`config.mk`:
```
export PLATFORM = asap7
export DESIGN_NAME = button_event_gen
export DESIGN_NICKNAME = d
export VERILOG_FILES = /design/src/rtl/button_event_gen.sv
export SDC_FILE = /design/constraint.sdc
export NUM_CORES = 1
export LEC_CHECK = 0
export BUFFER_PORTS_ARGS = -buffer_cell BUFx2_ASAP7_75t_R
export CAP_MARGIN = 10
export CORE_ASPECT_RATIO = 1.2
export CORE_UTILIZATION = 58
export CORNER = TC
export CTS_CLUSTER_SIZE = 8
export DETAILED_ROUTE_END_ITERATION = 10
export PLACE_DENSITY = 0.77
export SYNTH_ARGS = -nofsm -noshare
export SYNTH_HDL_FRONTEND = slang
export SYNTH_SLANG_ARGS = --single-unit
```
`constraint.sdc`:
```
# times in ps, capacitances in fF
create_clock -name clk_i -period 510 [get_ports clk_i]
set_input_delay 76.5 -clock clk_i [delete_from_list [all_inputs] [get_ports clk_i]]
set_output_delay 76.5 -clock clk_i [all_outputs]
set_load 10 [all_outputs]
```
`src/rtl/button_event_gen.sv`:
```
// button_event_gen
//   Turns the debounced level of one push-button into single-cycle event
//   pulses for the clock/calendar setting logic. There is one instance per
//   button.
//
//   Events produced:
//     - a step on every press,
//     - a short pulse on release before the long threshold,
//     - a long pulse when the hold time reaches LONG_CYCLES,
//     - optional auto-repeat steps every REPEAT_CYCLES in the long-hold state.
//
//   Optional feature: define BTN_AUTOREPEAT_EN to enable auto-repeat.
//   Without it, the LONG state only waits for release and REPEAT_CYCLES is
//   unused.
//
//   Ports:
//     clk_i    system clock
//     rst_i    asynchronous active-high reset
//     btn_i    debounced button level, synchronous to clk_i, 1 = pressed
//     step_o   one-cycle pulse on press (plus auto-repeat pulses)
//     short_o  one-cycle pulse on release before the long threshold
//     long_o   one-cycle pulse when the long threshold is reached
//     held_o   level, high while a press is in progress
module button_event_gen #(
  parameter int unsigned LONG_CYCLES   = 100_000_000,
  parameter int unsigned REPEAT_CYCLES = 20_000_000,
  parameter int unsigned CTR_W         = 27
) (
  input  logic clk_i,
  input  logic rst_i,
  input  logic btn_i,
  output logic step_o,
  output logic short_o,
  output logic long_o,
  output logic held_o
);

  // Elaboration-time parameter sanity checks.
  if (LONG_CYCLES < 2) begin : g_chk_long_min
    $error("LONG_CYCLES must be >= 2");
  end
  if (REPEAT_CYCLES < 2) begin : g_chk_rep_min
    $error("REPEAT_CYCLES must be >= 2");
  end
  if (((LONG_CYCLES - 1) >> CTR_W) != 0) begin : g_chk_long_fit
    $error("CTR_W too narrow for LONG_CYCLES");
  end
  if (((REPEAT_CYCLES - 1) >> CTR_W) != 0) begin : g_chk_rep_fit
    $error("CTR_W too narrow for REPEAT_CYCLES");
  end

  localparam logic [CTR_W-1:0] LONG_LAST = CTR_W'(LONG_CYCLES - 1);
`ifdef BTN_AUTOREPEAT_EN
  localparam logic [CTR_W-1:0] REPEAT_LAST = CTR_W'(REPEAT_CYCLES - 1);
`endif

  typedef enum logic [1:0] {
    IDLE  = 2'd0,
    PRESS = 2'd1,
    LONG  = 2'd2
  } state_t;

  state_t             state;
  logic [CTR_W-1:0]   ctr;
  logic               btn_prev_r;
  logic               rise;

  // Only rising edges start a press. A release is detected from the level
  // directly, so the falling-edge term is not needed.
  assign rise = btn_i & ~btn_prev_r;

  // btn_prev_r resets to 1 so that a button held across reset release is
  // ignored until it has been released and pressed again.
  always_ff @(posedge clk_i or posedge rst_i) begin
    if (rst_i) begin
      state      <= IDLE;
      ctr        <= '0;
      btn_prev_r <= 1'b1;
      step_o     <= 1'b0;
      short_o    <= 1'b0;
      long_o     <= 1'b0;
      held_o     <= 1'b0;
    end else begin
      btn_prev_r <= btn_i;
      step_o     <= 1'b0;
      short_o    <= 1'b0;
      long_o     <= 1'b0;
      case (state)
        IDLE: begin
          if (rise) begin
            state  <= PRESS;
            ctr    <= '0;
            step_o <= 1'b1;
            held_o <= 1'b1;
          end
        end
        PRESS: begin
          // A release on the threshold edge wins over the long event.
          if (!btn_i) begin
            state   <= IDLE;
            short_o <= 1'b1;
            held_o  <= 1'b0;
          end else if (ctr == LONG_LAST) begin
            state  <= LONG;
            ctr    <= '0;
            long_o <= 1'b1;
          end else begin
            ctr <= ctr + CTR_W'(1);
          end
        end
        LONG: begin
          if (!btn_i) begin
            state  <= IDLE;
            held_o <= 1'b0;
          end
`ifdef BTN_AUTOREPEAT_EN
          else if (ctr == REPEAT_LAST) begin
            ctr    <= '0;
            step_o <= 1'b1;
          end else begin
            ctr <= ctr + CTR_W'(1);
          end
`endif
        end
        default: begin
          state  <= IDLE;
          held_o <= 1'b0;
        end
      endcase
    end
  end

endmodule

```
==> flow_metrics.tcl, run 1 <==
set metrics [dict create \
    crit_top_cell "OR5x1" \
    worstSetupStartpoint "ctr[0]" \
    clk_pin_slew_ps 31 \
    critPathMaxStageDelay_ps 93 \
    die_area_um2 79.5 \
    fin_tns_setup_ps 0 \
    worst_pin_slew_ps 168 \
    wl_per_cell_um 1.67 \
    ys_ff_latch 34 \
    worstPathRequired_ps 558 \
    cts_setup_buffers 0 \
    cp.depth 5 \
    synth_seq_area_share 0.465 \
    fin_worst_skew_ps 5.23 \
    hpwl_um 334 \
    slew_violations 0 \
    cts_resized 0 \
    cts.sinks 34 \
    ant_nets 0 \
    start_util 0.607 \
    synthTopCellsByArea "DFFASRHQNx1, AND3x1, OR3x1" \
    grt_usage 0.0764 \
    root_buffer "BUFx2" \
    period_share 0.750 \
    fin_ws_ps 127 \
    first_pass_iters 3 \
    grt_max_degree 21 \
    cp.arrival_ps 431 \
    clk_latency_ps 51 \
    syn2layout_area_growth_pct 11.7 \
    route.detailed.drc 0 \
    yosysWarnings 1 \
    die_y_um 9.57 \
    cts_buffers 5 \
    clockBufferDepth 2 \
    criticalPathCategory "register to register" \
    dp_slack_ps 136 \
    wl_um 460 \
    grt-ovfl-total 0 \
    fill_cells 233 \
    path_cells "OR4x1 > OR5x1 > OR5x1 > OA211x2 > OA22x2" \
    cp_max_fo 15 \
    cp.buffers_inverters 0 \
    final_cell_mix "DFFASRHQNx1, TIEHIx1, INVx1, AND3x1, OR3x1" \
    postSynthAreaPerCell_um2 0.150 \
    ys_types 28 \
    synthCells 185 \
    leakage_nw 19.6 \
    slew_headroom 0.474 \
    yosys.area.top_type_share 0.465 \
    endpoint_kind "register" \
    status "completed" \
    reg2reg_depth 5 \
    finalNetCount 224 \
    final_util 0.678 \
    port_buffers 6 \
    m4_usage 0.0250 \
    core_area_um2 45.7 \
    grt_pass1_wl_um 752 \
    multiInputGateArea_um2 13.2 \
    die_x_um 8.31 \
    power_density_nw_per_um2 4050 \
    busiest_layer "M3" \
    initialDrtViolationCount 35 \
    vdd_drop_max_v 0.00108 \
    rsz0062_at_grt "false" \
    maxCapViolCount 0 \
    place_congestion 0.538 \
    finalSetupViolations 0 \
    row_count 27 \
    drive_above_1_share 0.230 \
    cts_tree "done" \
    cts_hold_buf 0 \
    vias 1858 \
    grt_pass1_vias 1740 \
    cp_slowest_cell "OR5x1" \
    period_minus_slack_ps 383 \
    yosysTopAreaCell "DFFASRHQNx1" \
    hold_depth 1 \
    pin_count 7 \
    critical_path.top_delay_family "simple AND/OR/NAND/NOR gates" \
    cp-start-kind "register" \
    clock.fmax_ghz 2.61 \
    final_hold_viol_count 0 \
    r2r_slack_ps 127 \
    use_m3 0.173 \
    use_m2 0.148 \
    crit_end "ctr[18]" \
    synthesis.area_um2 27.7 \
    drt-vias-per-instance 6.73 \
    min_path_type "primary input to register" \
    h-tree-depth 2 \
    seqCellArea_um2 12.9 \
    reg2reg_to "ctr[18]" \
    r2r-start "ctr[0]" \
    num_antenna_cells 0 \
]
## logic make-up after synthesis
| kind of cell | synth area share |
|---|---|
| compound gates | 0.139 |
| xor+xnor | 0.0347 |
| buf+inv | 0.0568 |
| flops | 0.465 |
| other cells | 0.00158 |
| simple gates | 0.302 |
## registers in the layout, summed over array words and instances (netlist names)
name / cells
step_o: 1
held_o: 1
short_o: 1
long_o: 1
ctr: 27
btn_prev_r: 1
state: 2
## cells in the mapped netlist
master and count:
DFFASRHQNx1 34, AND3x1 16, INVx1 16, OR3x1 15, BUFx2 10, OR2x2 10, OAI21x1 9, AND2x2 8
NAND2x1 8, OR4x1 8, OR5x1 8, AO21x1 6, NOR2x1 5, XOR2x2 5, AND4x1 4, AO31x2 3
NOR3x1 3, OA211x2 3, AO32x1 2, NAND3x1 2, OA21x2 2, OA22x2 2, AO211x2 1, AO22x1 1
AO22x2 1, BUFx6f 1, TIEHIx1 1, XNOR2x2 1
## power breakdown
part           leakage (nW)  switching, mW  total, mW  internal [mW]
combinational          14.1         0.0145     0.0244        0.00986
sequential             4.99        0.00583     0.0609         0.0551
clock                 0.554         0.0256     0.0402         0.0146
total                  19.6         0.0459      0.125         0.0795
## routing by layer
metal / wire length (um) / up-vias / part of all wire
M4: 43 / 16 / 0.093
M6: 0 / 0 / 0
M3: 255 / 128 / 0.55
M5: 10 / 0 / 0.022
M1: - / 693 / -
M2: 151 / 1021 / 0.33
M7: 0 / - / 0
## worst min-delay path by stage
stage,slack (ps),endpoint,start
2_1_floorplan,66,btn_prev_r,btn_i
3_5_place_dp,71,ctr[16],ctr[16]
6_report,31,btn_prev_r,btn_i
3_3_place_gp,70,ctr[16],ctr[16]
5_1_grt,28,btn_prev_r,btn_i
4_1_cts,30,btn_prev_r,btn_i
## per-stage QoR
stage	power [mW]	hold WS, ps	std cells	area, um2
3_3_place_gp	0.0863	69.9	268	30.4
5_1_grt	0.130	28.4	276	31.0
4_1_cts	0.126	29.9	276	31.0
6_report	0.125	30.8	276	31.0
2_1_floorplan	0.0836	66.1	218	29.2
3_5_place_dp	0.0868	70.5	268	30.4
## final cells by class
type                            instances  share of cell area
Timing Repair Buffer                    7              0.0169
Tie cell                               34              0.0480
Clock buffer                            7              0.0165
Tap cell                               54              0.0508
Sequential cell                        34               0.416
Multi-Input combinational cell        123               0.427
Inverter                               16              0.0226
Clock inverter                          1             0.00235
No activity file was read; power rests on OpenSTA's default activity.
==> inputs of run 2 (changes only) <==
==> constraint.sdc (replaced) <==
# times in ps, capacitances in fF
create_clock -name clk_i -period 360 [get_ports clk_i]
set_input_delay 54 -clock clk_i [delete_from_list [all_inputs] [get_ports clk_i]]
set_output_delay 54 -clock clk_i [all_outputs]
set_load 10 [all_outputs]
==> run 2 against run 1 <==
Effect of this change: fmax is 12% higher; global-route usage is 0.28 points higher; combinational power is 63% higher; total power is 45% higher; design area increased by 1.8%; critical path type unchanged; largest cell class unchanged.
==> flow_metrics.tcl, run 2 (synthesis gave the netlist of run 1 again) <==
set metrics [dict create \
    multiInputGateArea_um2 13.2 \
    pwr-share-comb 0.219 \
    num_antenna_cells 0 \
    first_pass_iters 3 \
    min_path_type "primary input to register" \
    row_count 27 \
    fin_worst_skew_ps 5.14 \
    grt_pass1_vias 1753 \
    top_register "ctr" \
    fin_tns_setup_ps 0 \
    vias 1876 \
    hp-start "btn_i" \
    die_area_um2 79.5 \
    largest_reg_flops 27 \
    clkPwrFrac 0.315 \
    seqCellArea_um2 12.9 \
    clockBufferDepth 2 \
    drive_above_1_share 0.247 \
    p_sw_uw 63.8 \
    hpwl_um 347 \
    hold_depth 1 \
    pin_count 7 \
    route.detailed.drc 0 \
    placed_cells 275 \
    die_y_um 9.57 \
    power_density_nw_per_um2 5750 \
    finalSetupViolations 0 \
    cts_setup_buffers 0 \
    cts_hold_buf 0 \
    finalNetCount 231 \
    worstPathRequired_ps 408 \
    grt_usage 0.0792 \
    cts_resized 0 \
    rsz0062_at_grt "false" \
    clk_pin_slew_ps 28 \
    cts_buffers 5 \
    power.internal_uw 118 \
    vdd_drop_max_v 0.00136 \
    h-tree-depth 2 \
    reg2reg_depth 6 \
    fin_cells 281 \
    slew_violations 0 \
    cp-start-kind "register" \
    root_buffer "BUFx2" \
    maxCapViolCount 0 \
    worst_pin_slew_ps 165 \
    ant_nets 0 \
    endpoint_kind "register" \
    cts.sinks 34 \
    grt_max_degree 20 \
    final_util 0.691 \
    period_minus_slack_ps 341 \
    die_x_um 8.31 \
    place_congestion 0.547 \
    initialDrtViolationCount 73 \
    syn2layout_area_growth_pct 13.8 \
    drt-vias-per-instance 6.68 \
    wl_um 473 \
    port_buffers 6 \
    fill_cells 223 \
    grt_pass1_wl_um 789 \
    r2r-start "ctr[3]" \
    cp.arrival_ps 389 \
    core_area_um2 45.7 \
    clock.fmax_ghz 2.93 \
    grt-ovfl-total 0 \
    wl_per_cell_um 1.68 \
    reg.largest.list "ctr x27, state x2" \
    status "completed" \
    final_hold_viol_count 0 \
    start_util 0.607 \
    p_seq_frac 0.466 \
    period_share 0.947 \
    criticalPathCategory "register to register" \
    leakage_nw 20.9 \
    cts_tree "done" \
    sw_frac_of_total 0.351 \
    final_cell_mix "DFFASRHQNx1, TIEHIx1, INVx1, AND3x1, OR3x1" \
    cp_max_fo 11 \
    slew_headroom 0.486 \
    clk_latency_ps 51 \
    worstSetupStartpoint "ctr[3]" \
]
==> run 2: changes by cell type in the layout (fill, tap and decap cells not counted), sizes merged <==
cell	delta
INV	-1
BUF	+6
==> run 2: layout make-up <==
type,count,share of cell area
tie,34,0.0472
sequential,34,0.409
multi-input combinational,123,0.419
timing repair buffer,14,0.0361
inverter,16,0.0222
clock buffer,6,0.0171
tap,54,0.0499
==> run 2: power groups by stage <==
stage | clock (mW) | sequential [mW] | combinational (mW)
2_1_floorplan | 0 | 0.0878 | 0.0305
3_3_place_gp | 0 | 0.0866 | 0.0388
3_5_place_dp | 0 | 0.0869 | 0.0392
4_1_cts | 0.0573 | 0.0845 | 0.0394
5_1_grt | 0.0602 | 0.0851 | 0.0414
6_report | 0.0571 | 0.0845 | 0.0398
==> run 2: layer usage <==
layer	routed length [um]	GRT usage	up-vias
M5	6	0.0200	0
M4	42	0.0223	9
M6	0	0	0
M1	-	-	705
M2	160	0.164	1064
M7	0	0	-
M3	264	0.177	98
==> run 2: worst paths after layout <==
path | end | slack [ps]
min reg2reg | ctr[4] | 71
min in group asynchronous | ctr[24] | 36
max | ctr[22] | 19
max reg2reg | ctr[22] | 19
min | btn_prev_r | 10
max in group asynchronous | ctr[11] | 227
==> run 2: stage by stage <==
step	cell area [um2]	setup slack (ps)	total power [mW]	hold slack, ps
after CTS	31.5	20.1	0.181	9.23
after floorplan	29.2	39.8	0.118	43.6
after global routing	31.5	12.5	0.187	7.71
after global placement	31.0	31.8	0.125	68.5
after detailed placement	31.0	25.6	0.126	69.0
final	31.5	19.0	0.181	9.94
==> run 2: worst max-delay path, stage by stage, from the launching register on <==
cell         delay [ps]
DFFASRHQNx1          75
OR4x1                55
OR5x1                59
OR5x1                61
BUFx3                36
AND2x2               25
AO22x2               25
==> inputs of run 3 (changes only) <==
--- a/config.mk
+++ b/config.mk
@@ -8,6 +8,7 @@
 export BUFFER_PORTS_ARGS = -buffer_cell BUFx2_ASAP7_75t_R
 export CAP_MARGIN = 10
 export CORE_ASPECT_RATIO = 1.2
+export CORE_MARGIN = 2
 export CORE_UTILIZATION = 58
 export CORNER = TC
 export CTS_CLUSTER_SIZE = 8
==> constraint.sdc (replaced) <==
# times in ps, capacitances in fF
create_clock -name clk_i -period 353 [get_ports clk_i]
set_input_delay 52.95 -clock clk_i [delete_from_list [all_inputs] [get_ports clk_i]]
set_output_delay 52.95 -clock clk_i [all_outputs]
set_load 10 [all_outputs]
==> run 3 against run 2 <==
Effect of this change: non-clock buffer count up 8; cell count up 3.2%; register-to-register slack worse by 7 ps; sequential share of layout area down 0.85 points; combinational power up 15%; worst hold slack worse by 2.1 ps; clock power down 3%; design area up 2.1%.
==> flow_metrics.tcl, run 3 (synthesis gave the netlist of run 1 again) <==
set metrics [dict create \
    die_y_um 11.6 \
    initialDrtViolationCount 35 \
    die_area_um2 119 \
    cts_hold_buf 0 \
    endpoint_kind "register" \
    cp_max_fo 8 \
    status "completed" \
    placed_cells 283 \
    wl_per_cell_um 1.71 \
    min_path_type "primary input to register" \
    wl_um 496 \
    final_cell_mix "DFFASRHQNx1, TIEHIx1, INVx1, AND3x1, BUFx3" \
    hpwl_um 364 \
    finalInstanceArea_um2 32.2 \
    clockBufferDepth 2 \
    seqCellArea_um2 12.9 \
    vias 1921 \
    cts_tree "done" \
    criticalPathCategory "register to register" \
    sw_frac_of_total 0.359 \
    grt_pass1_vias 1767 \
    worstPathRequired_ps 401 \
    clkPwrFrac 0.298 \
    cts_setup_buffers 0 \
    pwr-share-comb 0.246 \
    final_hold_viol_count 0 \
    fill_cells 215 \
    multiInputGateArea_um2 13.2 \
    power_density_nw_per_um2 5760 \
    maxCapViolCount 0 \
    slew_violations 0 \
    h-tree-depth 2 \
    placed_area_um2 31.7 \
    cts_buffers 5 \
    cp-start-kind "register" \
    start_util 0.612 \
    cp.arrival_ps 389 \
    grt_usage 0.0521 \
    p_seq_frac 0.456 \
    grt_pass1_wl_um 829 \
    first_pass_iters 3 \
    ant_nets 0 \
    slew_headroom 0.547 \
    syn2layout_area_growth_pct 16.2 \
    port_buffers 6 \
    rsz0062_at_grt "false" \
    leakage_nw 22.4 \
    finalSetupViolations 0 \
    crit_top_cell "OR5x1" \
    fin_tns_setup_ps 0 \
    reg.largest.list "ctr x27, state x2" \
    grt_max_degree 19 \
    p_sw_uw 66.6 \
    period_share 0.966 \
    period_minus_slack_ps 341 \
    clk_pin_slew_ps 29 \
    vdd_drop_max_v 0.00145 \
    fin_worst_skew_ps 4.51 \
    top_register "ctr" \
    core_area_um2 45.3 \
    place_congestion 0.544 \
    num_antenna_cells 0 \
    clk_latency_ps 51 \
    cts_resized 0 \
    cts.sinks 34 \
    largest_reg_flops 27 \
    grt-ovfl-total 0 \
    row_count 27 \
    root_buffer "BUFx2" \
    worst_pin_slew_ps 145 \
    r2r_slack_ps 12 \
    drt-vias-per-instance 6.62 \
    die_x_um 10.3 \
    finalNetCount 239 \
    critPathMaxStageDelay_ps 72 \
    clock.fmax_ghz 2.93 \
    power.internal_uw 119 \
    fin_cells 290 \
    fin_total_pwr_uw 186 \
    route.detailed.drc 0 \
    path_cells "OR4x1 > OR5x1 > OR5x1 > BUFx3 > AND2x2 > AO22x2" \
    drive_above_1_share 0.275 \
    cp_slowest_cell "DFFASRHQNx1" \
    pin_count 7 \
]
## run 3: cell count changes in the layout (fill, tap and decap cells not counted), sizes merged
cell,change
BUF,+9
## run 3: path summary, 6_finish.rpt
check / from / depth (start not counted) / to
worst max-delay path: ctr[6] / 6 / ctr[22]
worst min-delay path: btn_i / 1 / btn_prev_r
worst max register to register: ctr[6] / 6 / ctr[22]
worst min register to register: ctr[4] / 2 / ctr[4]
max in group asynchronous: rst_i / 3 / ctr[11]
min in group asynchronous: rst_i / 2 / ctr[15]
## run 3: stage by stage
step                utilization  worst slack, ps  hold WS [ps]
finish                    0.711             12.0          7.87
global route              0.711             7.73          4.31
CTS                       0.711             14.2          7.49
detailed placement        0.700             18.5          67.7
global placement          0.700             25.2          67.9
floorplan                     -             32.8          42.6
## run 3: cell type report
type	count	share of cell area
Clock buffer	7	0.0158
Inverter	16	0.0217
Multi-Input combinational cell	123	0.410
Sequential cell	34	0.400
Tap cell	54	0.0489
Tie cell	34	0.0462
Timing Repair Buffer	22	0.0570
## run 3: power by group through the flow
| stage | registers (mW) | logic, mW | clock network (mW) |
|---|---|---|---|
| floorplan | 0.0896 | 0.0311 | 0 |
| global placement | 0.0868 | 0.0446 | 0 |
| detailed placement | 0.0870 | 0.0452 | 0 |
| CTS | 0.0846 | 0.0454 | 0.0556 |
| global route | 0.0849 | 0.0478 | 0.0601 |
| finish | 0.0846 | 0.0457 | 0.0553 |
## run 3: worst max-delay path: cells and delay by family, from the launching register on
family	cells	cell delay [ps]
flops	1	72
simple gates	4	203
buf+inv	1	36
compound gates	1	25
## run 3: per-layer routing
layer / track usage / routed length (um) / vias up
M6: 0 / 0 / 0
M7: 0 / 0 / -
M3: 0.118 / 282 / 125
M1: - / - / 722
M2: 0.102 / 159 / 1060
M5: 0.0134 / 9 / 0
M4: 0.0165 / 44 / 14
